[src/rtl/fetch_pkg.sv]
// -----------------------------------------------------------------------------
// fetch_pkg
// Shared types and constants for the instruction fetch unit.
//   fetch_state_t : FSM state encoding (IDLE, REQ, WAIT, DRAIN)
//   fault_cause_t : sticky fault reason reported on fault_cause
//   NOP_INSTR     : instruction register contents after reset (addi x0,x0,0)
//   is_aligned()  : word-alignment test on a fetch address
// -----------------------------------------------------------------------------
package fetch_pkg;

    typedef enum logic [1:0] {
        IDLE  = 2'd0,
        REQ   = 2'd1,
        WAIT  = 2'd2,
        DRAIN = 2'd3
    } fetch_state_t;

    typedef enum logic [1:0] {
        NONE       = 2'd0,
        MISALIGNED = 2'd1,
        BUS_ERR    = 2'd2,
        TIMEOUT    = 2'd3
    } fault_cause_t;

    localparam logic [31:0] NOP_INSTR = 32'h0000_0013;

    function automatic logic is_aligned(input logic [31:0] addr);
        return (addr[1:0] == 2'b00);
    endfunction

endpackage

[src/rtl/fetch_timer.sv]
// -----------------------------------------------------------------------------
// fetch_timer
// Saturating cycle counter used to bound the wait for a memory response.
//   clk     : clock
//   reset   : asynchronous active-low reset
//   clear   : synchronous clear to zero (wins over enable)
//   enable  : count one cycle
//   expired : count has reached LIMIT-1; the counter holds there, never wraps
// -----------------------------------------------------------------------------
module fetch_timer #(
    parameter int unsigned LIMIT = 64
) (
    input  logic clk,
    input  logic reset,
    input  logic clear,
    input  logic enable,
    output logic expired
);

    localparam int unsigned CW = (LIMIT > 1) ? $clog2(LIMIT) : 1;
    localparam logic [CW-1:0] LAST = CW'(LIMIT - 1);

    logic [CW-1:0] count_q;

    always_ff @(posedge clk or negedge reset) begin
        if (!reset) begin
            count_q <= '0;
        end else if (clear) begin
            count_q <= '0;
        end else if (enable && (count_q != LAST)) begin
            count_q <= count_q + 1'b1;
        end
    end

    assign expired = (count_q == LAST);

endmodule

[src/rtl/instr_fetch.sv]
// -----------------------------------------------------------------------------
// instr_fetch
// Single-outstanding instruction fetch unit. Takes a fetch request from the
// program counter, issues one memory read, and captures the returned word in
// the instruction register. Misaligned addresses, bus errors and response
// timeouts are reported as one-cycle fault pulses with a sticky cause.
//
// Ports
//   clk, reset          : clock, asynchronous active-low reset
//   fetch_start, pc     : fetch request and address (sampled only in IDLE)
//   flush               : abandon the fetch in progress
//   mem_req_valid/ready : request handshake, mem_addr is the request address
//   mem_rsp_valid/data/err : one-cycle response beat, err qualified by valid
//   ir, ir_pc           : last good instruction word and its address
//   fetch_done          : one-cycle pulse after a good response
//   fetch_busy          : high whenever the FSM is not IDLE
//   fetch_fault         : one-cycle pulse on a fault, fault_cause holds reason
//   state_dbg           : current FSM state, for observation only
//
// Handshake: a request transfers on a cycle where mem_req_valid and
// mem_req_ready are both high. While valid is high and ready is low, the
// address is held stable and valid is not withdrawn except by flush.
// Responses carry no backpressure: mem_rsp_valid is a single-cycle beat that
// is consumed in the cycle it is seen.
// -----------------------------------------------------------------------------
module instr_fetch
    import fetch_pkg::*;
#(
    parameter logic [31:0] RESET_VECTOR   = 32'h0000_1000,
    parameter int unsigned TIMEOUT_CYCLES = 64
) (
    input  logic         clk,
    input  logic         reset,
    input  logic         fetch_start,
    input  logic [31:0]  pc,
    input  logic         flush,
    output logic         mem_req_valid,
    input  logic         mem_req_ready,
    output logic [31:0]  mem_addr,
    input  logic         mem_rsp_valid,
    input  logic [31:0]  mem_rsp_data,
    input  logic         mem_rsp_err,
    output logic [31:0]  ir,
    output logic [31:0]  ir_pc,
    output logic         fetch_done,
    output logic         fetch_busy,
    output logic         fetch_fault,
    output fault_cause_t fault_cause,
    output fetch_state_t state_dbg
);

    fetch_state_t state_q, state_nxt;
    logic [31:0]  addr_q,  addr_nxt;
    logic [31:0]  ir_q,    ir_nxt;
    logic [31:0]  ir_pc_q, ir_pc_nxt;
    logic         done_q,  done_nxt;
    logic         fault_q, fault_nxt;
    fault_cause_t cause_q, cause_nxt;

    logic timer_clear;
    logic timer_enable;
    logic timer_expired;

    // The counter only runs while waiting for a response; it is held at zero
    // everywhere else, so it always starts fresh on the REQ->WAIT transfer.
    assign timer_clear  = (state_q != WAIT);
    assign timer_enable = (state_q == WAIT);

    fetch_timer #(
        .LIMIT (TIMEOUT_CYCLES)
    ) u_timer (
        .clk     (clk),
        .reset   (reset),
        .clear   (timer_clear),
        .enable  (timer_enable),
        .expired (timer_expired)
    );

    always_ff @(posedge clk or negedge reset) begin
        if (!reset) begin
            state_q <= IDLE;
            addr_q  <= RESET_VECTOR;
            ir_q    <= NOP_INSTR;
            ir_pc_q <= RESET_VECTOR;
            done_q  <= 1'b0;
            fault_q <= 1'b0;
            cause_q <= NONE;
        end else begin
            state_q <= state_nxt;
            addr_q  <= addr_nxt;
            ir_q    <= ir_nxt;
            ir_pc_q <= ir_pc_nxt;
            done_q  <= done_nxt;
            fault_q <= fault_nxt;
            cause_q <= cause_nxt;
        end
    end

    always_comb begin
        state_nxt = state_q;
        addr_nxt  = addr_q;
        ir_nxt    = ir_q;
        ir_pc_nxt = ir_pc_q;
        done_nxt  = 1'b0;
        fault_nxt = 1'b0;
        cause_nxt = cause_q;

        case (state_q)
            IDLE: begin
                // flush dominates a simultaneous start
                if (fetch_start && !flush) begin
                    if (is_aligned(pc)) begin
                        addr_nxt  = pc;
                        state_nxt = REQ;
                    end else begin
                        fault_nxt = 1'b1;
                        cause_nxt = MISALIGNED;
                    end
                end
            end

            REQ: begin
                if (flush) begin
                    // A request accepted in the flush cycle still owes us a
                    // response, which must be swallowed.
                    state_nxt = mem_req_ready ? DRAIN : IDLE;
                end else if (mem_req_ready) begin
                    state_nxt = WAIT;
                end
            end

            WAIT: begin
                if (flush) begin
                    // A response landing in the flush cycle settles the debt.
                    state_nxt = mem_rsp_valid ? IDLE : DRAIN;
                end else if (mem_rsp_valid) begin
                    state_nxt = IDLE;
                    if (mem_rsp_err) begin
                        fault_nxt = 1'b1;
                        cause_nxt = BUS_ERR;
                    end else begin
                        ir_nxt    = mem_rsp_data;
                        ir_pc_nxt = addr_q;
                        done_nxt  = 1'b1;
                    end
                end else if (timer_expired) begin
                    // Memory still owes the response; drain it before reuse.
                    fault_nxt = 1'b1;
                    cause_nxt = TIMEOUT;
                    state_nxt = DRAIN;
                end
            end

            DRAIN: begin
                if (mem_rsp_valid) begin
                    state_nxt = IDLE;
                end
            end

            default: begin
                state_nxt = IDLE;
            end
        endcase
    end

    assign mem_req_valid = (state_q == REQ);
    assign mem_addr      = addr_q;
    assign ir            = ir_q;
    assign ir_pc         = ir_pc_q;
    assign fetch_done    = done_q;
    assign fetch_fault   = fault_q;
    assign fault_cause   = cause_q;
    assign fetch_busy    = (state_q != IDLE);
    assign state_dbg     = state_q;

endmodule

[config.mk]
export PLATFORM = asap7
export DESIGN_NAME = instr_fetch
export DESIGN_NICKNAME = d
export VERILOG_FILES = /design/src/rtl/fetch_pkg.sv /design/src/rtl/fetch_timer.sv /design/src/rtl/instr_fetch.sv
export SDC_FILE = /design/constraint.sdc
export NUM_CORES = 1
export LEC_CHECK = 0
export BUFFER_PORTS_ARGS = -buffer_cell BUFx2_ASAP7_75t_R
export CELL_PAD_IN_SITES_DETAIL_PLACEMENT = 0
export CELL_PAD_IN_SITES_GLOBAL_PLACEMENT = 1
export CORE_AREA = 1 1 13.7 13.9
export CORNER = WC
export CTS_CLUSTER_SIZE = 14
export DETAILED_ROUTE_END_ITERATION = 8
export DIE_AREA = 0 0 14.7 14.9
export GPL_TIMING_DRIVEN = 0
export PLACE_DENSITY_LB_ADDON = 0.08
export SETUP_SLACK_MARGIN = 2.0
export SYNTH_ARGS = -nofsm -noshare
export SYNTH_HDL_FRONTEND = slang
export SYNTH_SLANG_ARGS = --single-unit
export TNS_END_PERCENT = 100
[constraint.sdc]
# times in ps, capacitances in fF
create_clock -name clk -period 1151 [get_ports clk]
set_input_delay 172.65 -clock clk [delete_from_list [all_inputs] [get_ports clk]]
set_output_delay 172.65 -clock clk [all_outputs]
set_load 1 [all_outputs]
== After elaboration in Yosys (flattened, before gate mapping) ==
Index checks and enable logic that the tools add are counted.

* Flip-flop bits (word level): 108
* Bits of input ports: 71
* Output and inout port bits: 104
* Logic and storage cells: 68

* $add $sub $neg: 1
* Equal/unequal tests: 15
* Multiplexer cells: 30
* Bitwise logic cells: 2
* Reductions and logical operators: 12

{| class="wikitable"
|+ Operators with widths
! cell !! number
|-
| $mux W2 || 15
|-
| $mux W6 || 2
|-
| $ne A2 B2 Y1 const B || 6
|-
| $mux W1 || 10
|-
| $pmux W2 S4 || 1
|-
| $add A6 B1 Y6 const B || 1
|-
| $eq A6 B6 Y1 const B || 1
|-
| $ne A3 B3 Y1 const B || 2
|-
| $ne A6 B6 Y1 const B || 1
|-
| $reduce_and A6 Y1 || 1
|-
| $reduce_bool A2 Y1 || 3
|-
| $reduce_and A5 Y1 || 1
|-
| $eq A2 B2 Y1 const B || 2
|-
| $logic_not A2 Y1 || 2
|-
| $ne A4 B4 Y1 const B || 1
|-
| $pmux W2 S2 || 1
|-
| $reduce_and A4 Y1 || 1
|-
| $ne A3 B2 Y1 const B || 1
|-
| $reduce_and A3 Y1 || 1
|-
| $eq A2 B1 Y1 const B || 1
|-
| $logic_and A1 B1 Y1 || 2
|-
| $not A1 Y1 || 2
|-
| $pmux W1 S2 || 1
|-
| $logic_not A1 Y1 || 1
|}

== Logic depth before layout (Yosys ltp) ==
Gate-level depths: netlist of run 1.

* Word-level depth: 5
* Mapped depth: 6
* Gate-level depth less buffers: 5

== Modules after synthesis ==
A second synthesis of run 1 with hierarchy kept.

* Cells, all modules: 482
* Area, all modules: 71.661 µm²

{| class="wikitable"
|+ By module, submodules not included
! module !! times used !! cells each !! area an instance (µm²) !! seq. area each (µm²)
|-
| instr_fetch || 1 || 448 || 66.412 || 38.666
|-
| fetch_timer || 1 || 34 || 5.249 || 2.274
|}

== Least setup slack after synthesis of run 1 ==
OpenSTA, ideal clock, no wires.

* Path type: input -> register
* Start point: input port mem_rsp_valid
* End point: register ir_q[27] (netlist: ir[27])
* Arrival time: 418.0 ps
* Setup slack: 698.9 ps
* Cell stages on the path: 6
* Path buffers: 1
* Cells stage by stage: INVx1 > OR5x1 > INVx3 > BUFx3 > AND2x2 > AO21x2

* Cells in the longest elaborated chain, start to end: 1

{| class="wikitable"
|+ RTL lines
! element !! line !! source
|-
| start: declaration || instr_fetch.sv:40 || <nowiki>input logic mem_rsp_valid,</nowiki>
|-
| $reduce_and A4 Y1 (no line) || -- ||
|-
| end signal: assignment || instr_fetch.sv:91 || <nowiki>ir_q <= ir_nxt;</nowiki>
|-
| end: declaration || instr_fetch.sv:54 || <nowiki>logic [31:0] ir_q, ir_nxt;</nowiki>
|}

No other way between the ends.
A chain may end at the register's enable or synchronous reset.

== Worst setup path after layout of run 1 ==
* Start point: register state_q[0] (netlist: state_dbg[0])
* End point: output port mem_req_valid

* Cells in the longest elaborated chain, start to end: 1

{| class="wikitable"
|+ RTL lines
! element !! line !! source
|-
| start: declaration || instr_fetch.sv:52 || <nowiki>fetch_state_t state_q, state_nxt;</nowiki>
|-
| start signal: assignment || instr_fetch.sv:89 || <nowiki>state_q <= state_nxt;</nowiki>
|-
| $eq A2 B1 Y1 || instr_fetch.sv:166 || <nowiki>assign mem_req_valid = (state_q == REQ);</nowiki>
|-
| end: declaration || instr_fetch.sv:37 || <nowiki>output logic mem_req_valid,</nowiki>
|}

No other way between the ends.

==> results.txt, run 1 <==
Die W = 14.7 um
Mapped Cells = 473
Ys Warns = 1
Setup bufs post-CTS = 0
Pin count of the biggest net entering global routing = 48
Synth top area cells = DFFASRHQNx1 59%, AO21x1 7.6%, INVx1 6.8%
Sequential fraction of the synthesis area = 59.2%
Average cell area after synthesis = 0.146 um^2
R2R cell count = 6
Post-synthesis register bit count = 108
Vias in the first global route = 4873
Setup Skew = 7.46 ps
R2R Path Start = state_dbg[0]$_DFFE_PN0P_
Leak pwr = 877 nW
Final period utilization = 42.9%
DRT iter0 DRCs = 132
Crit-path max FO = 6
Die Height = 14.9 um
Wirelength per Cell = 1.74 um
Initial core utilization = 43.1%
First-pass GRT wire length = 2380 um
Clock sinks = 108
CTS tree = built
Max_cap viols = 0
Hold WS = 71.7 ps
Fraction of layout instances using a drive strength above 1 = 38.3%
Max_slew headroom = 63.6%
Slew Viols, Final = 0
PwrDens = 3920 mW/mm^2
R2R setup slack = 692 ps
Status = completed
Die area = 219 um^2
Total gr overflow = 0
Clock Path Buffers = 2
Skew-Pair Late Insertion Delay = 97 ps
Top cell type's share of synthesized area = 59.2%
# IOs = 175
Hold Crit Class = primary input to asynchronous set/reset pin
Kind of critical path = flop to primary output
Gr usage total = 8.56%
Final wirelength = 1510 um
Clock-pin slew on the worst setup and hold paths = 45 ps
Final Hold Violating Endpoints = 0
CP Launch Type = flop
Core area = 160 um^2
DRC Markers = 0
Root Driver = BUFx4
Post-DP HPWL = 1160 um
FILL cells = 913
Worst EP required = 978 ps
H-tree levels = 3
Library cells used by synthesis = 26
Layout Nets = 838
Setup crit end kind = primary output
Setup_tns = 0 ps
WP data arrival = 322 ps
Commonest cells after routing, fill and taps aside = 186 x BUFx2, 108 x INVx1, 108 x DFFASRHQNx1, 108 x TIEHIx1, 60 x AO21x1
RSZ-0062 raised after global routing = false
F_max = 2020 MHz
Final setup viols = 0
Vias per inst = 5.75
Resized Gates After CTS = 0
Netlist Area Pre-Place = 69.1 um^2
Initial DRT Pass Iterations = 2
Minimum clock period = 494 ps
Reg2reg end = ir_pc[3]$_DFFE_PN0P_
Commonest non-fill, non-tap cell in the layout = BUFx2
Worst slew pin tran = 117 ps
Synth area leader = DFFASRHQNx1
Port Buffers = 174
Antenna Nets Post-Route = 0
Num CTS Buffers = 9
Area Growth Syn to Fin = 33.0%
Ant. Diodes = 0
Hold Buf Count CTS = 0
Vias = 4978
Peak VDD IR = 0.00101 V
Final GP Congestion = 0.570
Row count = 47
==> where the power goes <==
part | switching, mW | total (mW) | internal, mW
clock | 0.0268 | 0.0495 | 0.0226
sequential | 0.0236 | 0.164 | 0.141
combinational | 0.0645 | 0.147 | 0.0818
total | 0.115 | 0.361 | 0.245
==> cell families (layout without fill, tap and decap cells) <==
| family | count (synthesis) | after routing | share of synthesized area (%) |
|---|---|---|---|
| flops | 108 | 108 | 59.2 |
| simple gates | 123 | 123 | 15.8 |
| other cells | 1 | 108 | 0.0633 |
| xor+xnor | 1 | 1 | 0.232 |
| buf+inv | 133 | 325 | 9.96 |
| compound gates | 107 | 107 | 14.7 |
==> stage by stage <==
step,util [%],setup slack (ps),power [mW],instances,cell area (um^2)
2_1_floorplan,-,699,0.253,580,73.8
3_3_place_gp,55.6,529,0.314,848,89.2
3_5_place_dp,56.1,606,0.315,850,90.0
4_1_cts,57.3,654,0.364,866,91.9
5_1_grt,57.3,642,0.376,866,91.9
6_report,57.3,657,0.361,866,91.9
==> how the worst max path moves through the flow <==
stage	start	cells past startpoint	slack, ps	to
global placement	reset	1	529	ir_pc[12]$_DFFE_PN1P_
CTS	state_dbg[0]$_DFFE_PN0P_	3	654	mem_req_valid
global route	state_dbg[0]$_DFFE_PN0P_	3	642	mem_req_valid
detailed placement	mem_rsp_valid	7	606	ir_pc[3]$_DFFE_PN0P_
finish	state_dbg[0]$_DFFE_PN0P_	3	657	mem_req_valid
floorplan	mem_rsp_valid	6	699	ir[27]$_DFFE_PN0P_
==> metal layers <==
metal  wire length, um  global-route usage (%)  vias to the layer above
M7                   0                       0                        -
M2                 535                    18.2                     2641
M3                 701                    16.1                      313
M4                 158                    3.47                      116
M6                   0                       0                        0
M5                 112                    4.67                        0
M1                   -                       -                     1908
==> worst max-delay path: stages, from the launching register on <==
cell	delay (ps)
DFFASRHQNx1	131
INVx3	32
AND2x2	35
BUFx2	27
==> sequential cells by signal, summed over array words and instances (netlist names) <==
register	count
fault_cause	2
fetch_done	1
fetch_fault	1
ir	32
ir_pc	32
mem_addr	32
state_dbg	2
u_timer.count_q	6
==> cell type report <==
type	count	area [um^2]	area share, %
Sequential cell	108	40.9	44.5
Multi-Input combinational cell	231	21.2	23.1
Timing Repair Buffer	176	13.5	14.7
Inverter	110	4.87	5.30
Tie cell	108	4.72	5.14
Tap cell	94	2.74	2.98
Buffer	23	2.01	2.19
Clock buffer	14	1.75	1.90
Clock inverter	2	0.160	0.174
==> cell usage after synthesis <==
cell type      n
BUFx3          7
INVx3          2
OR3x1          4
OA21x2        35
OR5x1          1
AO21x1        60
INVx1        108
AND2x2        33
XNOR2x2        1
NOR2x1        36
NAND2x1       38
AO32x1         1
AO21x2         4
OAI21x1        2
OA211x2        4
BUFx4f         2
DFFASRHQNx1  108
AND5x1         1
BUFx2         12
OR2x2          1
TIEHIx1        1
OR4x1          4
AND3x1         4
AND4x1         1
OA33x2         1
BUFx6f         2
No activity file was read; power rests on OpenSTA's default activity.
==> run 2: changes to the inputs <==
--- a/config.mk
+++ b/config.mk
@@ -8,11 +8,11 @@
 export BUFFER_PORTS_ARGS = -buffer_cell BUFx2_ASAP7_75t_R
 export CELL_PAD_IN_SITES_DETAIL_PLACEMENT = 0
 export CELL_PAD_IN_SITES_GLOBAL_PLACEMENT = 1
-export CORE_AREA = 1 1 13.7 13.9
+export CORE_AREA = 1 1 14.8 15
 export CORNER = WC
 export CTS_CLUSTER_SIZE = 14
 export DETAILED_ROUTE_END_ITERATION = 8
-export DIE_AREA = 0 0 14.7 14.9
+export DIE_AREA = 0 0 15.8 16
 export GPL_TIMING_DRIVEN = 0
 export PLACE_DENSITY_LB_ADDON = 0.08
 export SETUP_SLACK_MARGIN = 2.0
==> constraint.sdc (replaced) <==
# times in ps, capacitances in fF
create_clock -name clk -period 410 [get_ports clk]
set_input_delay 61.5 -clock clk [delete_from_list [all_inputs] [get_ports clk]]
set_output_delay 61.5 -clock clk [all_outputs]
set_load 1 [all_outputs]
==> run 2 against run 1 <==
  * Sequential share of layout area shrank 1.6 points
  * Register-to-register slack got worse by 670 ps
  * Clock power grew to 2.8 times the previous value
  * Non-clock buffer count rose by 38
  * Hold slack worse by 62 ps
  * Sequential power grew to 2.8 times the previous value
  * Wire length is 3.6% higher
  * Die area rose by 15%
  * Total power grew to 2.8 times the previous value
  * Via count rose by 4.1%
  * Utilization is 7.0 points lower
  * Critical path type is now flop to flop
  * Largest power group unchanged
==> results.txt, run 2 (synthesis results as in run 1) <==
Num CTS Buffers = 9
Worst hold stages = 3
Total power = 1.02 mW
Max_slew headroom = 39.0%
R2R setup slack = 20 ps
CP Launch Type = flop
RSZ-0062 raised after global routing = false
WP buf/inv = 4
Final GP Congestion = 0.533
Initial core utilization = 36.4%
Antenna Nets Post-Route = 0
Worst setup margin = 19.5 ps
Setup Skew = 6.43 ps
Vias per inst = 5.68
FILL cells = 1096
Kind of critical path = flop to flop
CP max stage cell = DFFASRHQNx1
Port Buffers = 174
WP data arrival = 460 ps
Commonest non-fill, non-tap cell in the layout = BUFx2
Post-route cell area = 95.3 um^2
Clock sinks = 108
Setup crit end kind = flop
Commonest cells after routing, fill and taps aside = 220 x BUFx2, 108 x INVx1, 108 x DFFASRHQNx1, 108 x TIEHIx1, 60 x AO21x1
Pre-CTS WS = -44.1 ps
H-tree levels = 3
Area post-placement = 90.3 um^2
F_max = 2560 MHz
Routed length on M2 = 607 um
R2R Path Start = state_dbg[1]$_DFFE_PN0P_
Status = completed
Die W = 15.8 um
Family with the most delay on the worst path = buffers and inverters
Row count = 51
Vias = 5182
CP peak stage delay = 92 ps
Max_cap viols = 0
CTS tree = built
Ant. Diodes = 0
PwrDens = 10700 mW/mm^2
Total gr overflow = 0
Critical path, cell by cell = BUFx3 > OR5x2 > INVx4 > BUFx6f > BUFx6f > OA21x2
Final setup viols = 0
DRC Markers = 0
Most used cell along the critical path = BUFx6f
Initial DRT Pass Iterations = 2
Multi-input logic area = 21.4 um^2
Slew Viols, Final = 0
Hold path endpoint = fault_cause[0]$_DFFE_PN0P_
Area Growth Syn to Fin = 38.0%
Clock-pin slew on the worst setup and hold paths = 43 ps
Reg2reg end = ir_pc[5]$_DFFE_PN0P_
Vias in the first global route = 4987
Clock Path Buffers = 2
Hold Crit Class = primary input to flop
Seq. cell area = 40.9 um^2
Setup_tns = 0 ps
Fraction of layout instances using a drive strength above 1 = 41.5%
Routed wl M4 = 146 um
Post-DP HPWL = 1190 um
Hold Startpoint = mem_rsp_err
R2R cell count = 6
Final period utilization = 95.2%
Leak pwr = 928 nW
# IOs = 175
Pin count of the biggest net entering global routing = 48
Worst slew pin tran = 195 ps
Gr usage total = 7.68%
Skew-Pair Late Insertion Delay = 96 ps
Minimum clock period = 390 ps
Post-layout util = 50.3%
Root Driver = BUFx4
Final wirelength = 1560 um
Crit-path max FO = 10
Worst EP required = 479 ps
Core area = 190 um^2
Wirelength per Cell = 1.71 um
Peak VDD IR = 0.00278 V
M3 routed WL = 713 um
Die area = 253 um^2
Final Hold Violating Endpoints = 0
Die Height = 16 um
Layout Nets = 876
DRT iter0 DRCs = 164
First-pass GRT wire length = 2490 um
run 2: changes by cell type in the layout (fill, tap and decap cells not counted), sizes merged:
cell and change:
BUF +38
run 2: power by group:
part           total, mW  leakage [nW]  switching [mW]  internal [mW]
clock              0.139          33.4          0.0759         0.0635
sequential         0.461           252          0.0662          0.395
combinational      0.419           643           0.183          0.235
run 2: repair_timing:
item                                    CTS  global route
hold endpoints to repair                 59             1
hold buffers                             34             1
endpoints found under the setup margin   65            77
resized for setup                        10             2
setup buffers                             3             0
pin swaps                                 1             1
run 2: worst max path at each step:
stage	from	end	slack, ps	cells after the start
2_1_floorplan	state_dbg[0]$_DFFE_PN0P_	ir[27]$_DFFE_PN0P_	13	6
3_3_place_gp	reset	ir_pc[12]$_DFFE_PN1P_	-107	1
3_5_place_dp	state_dbg[0]$_DFFE_PN0P_	ir_pc[5]$_DFFE_PN0P_	-44	6
4_1_cts	state_dbg[1]$_DFFE_PN0P_	ir_pc[1]$_DFFE_PN0P_	4	6
5_1_grt	state_dbg[1]$_DFFE_PN0P_	ir_pc[0]$_DFFE_PN0P_	5	6
6_report	state_dbg[1]$_DFFE_PN0P_	ir_pc[5]$_DFFE_PN0P_	20	6
run 2: final cells by class:
class                      instances  share of cell area [%]
sequential                       108                    42.9
tap                              102                    3.12
clock buffer                      14                    1.84
timing repair buffer             214                    17.1
tie                              108                    4.95
clock inverter                     2                   0.168
inverter                         110                    5.12
multi-input combinational        231                    22.5
buffer                            23                    2.32
run 2: tightest hold or removal path, cell delays in order:
cell and delay (ps):
BUFx2 23, AO32x1 36, OAI21x1 13
run 2: metrics by stage:
step | hold WS [ps] | std cells
floorplan | 18.7 | 580
detailed placement | 79.5 | 858
global placement | 83.3 | 856
global route | 2.03 | 912
CTS | 0.354 | 911
finish | 9.46 | 912
run 2: metal layers:
layer	vias up	share of wire, %	global-route usage, %
M3	266	46	14.4
M2	2833	39	17.2
M7	-	0	0
M1	1984	-	-
M6	0	0	0
M4	99	9.3	3.16
M5	0	6.0	3.21
==> run 3: changes to the inputs <==
--- a/config.mk
+++ b/config.mk
@@ -6,13 +6,13 @@
 export NUM_CORES = 1
 export LEC_CHECK = 0
 export BUFFER_PORTS_ARGS = -buffer_cell BUFx2_ASAP7_75t_R
-export CELL_PAD_IN_SITES_DETAIL_PLACEMENT = 0
-export CELL_PAD_IN_SITES_GLOBAL_PLACEMENT = 1
-export CORE_AREA = 1 1 14.8 15
+export CELL_PAD_IN_SITES_DETAIL_PLACEMENT = 2
+export CELL_PAD_IN_SITES_GLOBAL_PLACEMENT = 2
+export CORE_AREA = 1 1 16.3 16.5
 export CORNER = WC
 export CTS_CLUSTER_SIZE = 14
 export DETAILED_ROUTE_END_ITERATION = 8
-export DIE_AREA = 0 0 15.8 16
+export DIE_AREA = 0 0 17.3 17.5
 export GPL_TIMING_DRIVEN = 0
 export PLACE_DENSITY_LB_ADDON = 0.08
 export SETUP_SLACK_MARGIN = 2.0
==> run 3 against run 2 <==
  * Non-clock buffer count rose by 5
  * Sequential power barely moved
  * Maximum frequency fell by 0.37%
  * Register-to-register slack barely moved
  * Critical path type unchanged
  * Critical endpoint is now ir[30]$_DFFE_PN0P_
==> results.txt, run 3 (synthesis results as in run 1) <==
Status = completed
WP data arrival = 467 ps
Vias in the first global route = 5587
Skew-Pair Late Insertion Delay = 100 ps
# IOs = 175
Critical path, cell by cell = INVx3 > OR5x2 > INVx4 > BUFx4f > AND2x2 > AO21x2
Initial DRT Pass Iterations = 3
Crit path from = state_dbg[0]$_DFFE_PN0P_
Setup_tns = 0 ps
Row count = 57
Layout Nets = 881
Post-route cell area = 96.1 um^2
Leak pwr = 940 nW
First-pass GRT wire length = 2880 um
Non-filler instance count after layout = 929
Area Growth Syn to Fin = 39.0%
Routed wl M4 = 116 um
Clock sinks = 108
DRT iter0 DRCs = 72
Initial core utilization = 29.5%
F_max = 2550 MHz
Reg2reg end = ir[30]$_DFFE_PN0P_
R2R setup slack = 18 ps
Clock-pin slew on the worst setup and hold paths = 47 ps
Worst hold stages = 3
Vias = 5253
Antenna Nets Post-Route = 0
Setup Skew = 8.20 ps
Final wirelength = 1830 um
CP max stage cell = DFFASRHQNx1
RSZ-0062 raised after global routing = false
Wirelength per Cell = 1.97 um
Die Height = 17.5 um
Die area = 303 um^2
CP peak stage delay = 109 ps
M3 routed WL = 871 um
PwrDens = 10700 mW/mm^2
Total gr overflow = 0
Core area = 234 um^2
Kind of critical path = flop to flop
Worst EP required = 485 ps
Die W = 17.3 um
Crit-path max FO = 10
CTS tree = built
Num CTS Buffers = 9
R2R Path Start = state_dbg[0]$_DFFE_PN0P_
Port Buffers = 174
WP buf/inv = 3
Clock Path Buffers = 2
Family with the most delay on the worst path = simple AND/OR/NAND/NOR gates
Max_cap viols = 0
Minimum clock period = 392 ps
Post-DP HPWL = 1380 um
Peak VDD IR = 0.00236 V
Area post-placement = 90.5 um^2
Max_slew headroom = 33.9%
R2R cell count = 6
Hold path endpoint = fault_cause[0]$_DFFE_PN0P_
Cells after DPL = 870
Final GP Congestion = 0.524
Final Hold Violating Endpoints = 0
Gr usage total = 7.50%
Fraction of layout instances using a drive strength above 1 = 41.8%
Root Driver = BUFx4
Setup crit end kind = flop
Post-layout util = 41.0%
CP Launch Type = flop
Final setup viols = 0
Vias per inst = 5.65
Ant. Diodes = 0
Slew Viols, Final = 0
Commonest non-fill, non-tap cell in the layout = BUFx2
Final period utilization = 95.6%
DRC Markers = 0
H-tree levels = 3
Total power = 1.03 mW
Worst slew pin tran = 212 ps
Commonest cells after routing, fill and taps aside = 224 x BUFx2, 108 x INVx1, 108 x DFFASRHQNx1, 108 x TIEHIx1, 60 x AO21x1
Hold Crit Class = primary input to flop
Hold Startpoint = mem_rsp_err
Pin count of the biggest net entering global routing = 41
Routed length on M2 = 742 um
run 3: power by group:
part / total [mW] / internal (mW) / switching, mW
combinational: 0.426 / 0.236 / 0.189
clock: 0.139 / 0.0524 / 0.0869
sequential: 0.462 / 0.394 / 0.0670
run 3: tightest hold or removal path, cell delays in order:
cell and delay [ps]:
BUFx2 24, AO32x1 37, OAI21x1 12
run 3: cell type report:
cell class,instances,area [um^2]
Fill cell,1541,138
Sequential cell,108,40.9
Multi-Input combinational cell,231,21.4
Timing Repair Buffer,219,16.5
Inverter,110,4.88
Tie cell,108,4.72
Tap cell,114,3.32
Buffer,23,2.42
Clock buffer,11,1.30
Clock inverter,5,0.525
run 3: worst max-delay path by stage:
stage	endpoint	cells past startpoint
after floorplan	ir[27]$_DFFE_PN0P_	6
after detailed placement	ir_pc[5]$_DFFE_PN0P_	6
after global routing	ir[12]$_DFFE_PN0P_	6
after CTS	ir_pc[1]$_DFFE_PN0P_	6
final	ir[30]$_DFFE_PN0P_	6
after global placement	mem_addr[12]$_DFFE_PN1P_	1
run 3: per-stage QoR:
step / hold slack, ps / setup WS (ps)
floorplan: 18.7 / 12.9
global placement: 82.6 / -123
detailed placement: 85.7 / -55.8
CTS: 1.19 / -0.914
global route: 0.0843 / 1.77
finish: 6.38 / 18.1
run 3: repair_timing:
item                                    4_1_cts  5_1_grt
pin swaps                                     1        1
setup buffers                                 3        0
hold buffers                                 36        4
endpoints found under the setup margin       65       83
gates cloned                                  0        0
endpoints found under the hold margin        62        4
resized for setup                            11        5
run 3: per-layer routing:
metal	vias up	track usage, %	part of all wire [%]
M1	1994	-	-
M2	2921	16.6	41
M3	226	15.0	48
M4	110	2.30	6.3
M5	2	2.91	5.5
M6	0	0	0
M7	-	0	0
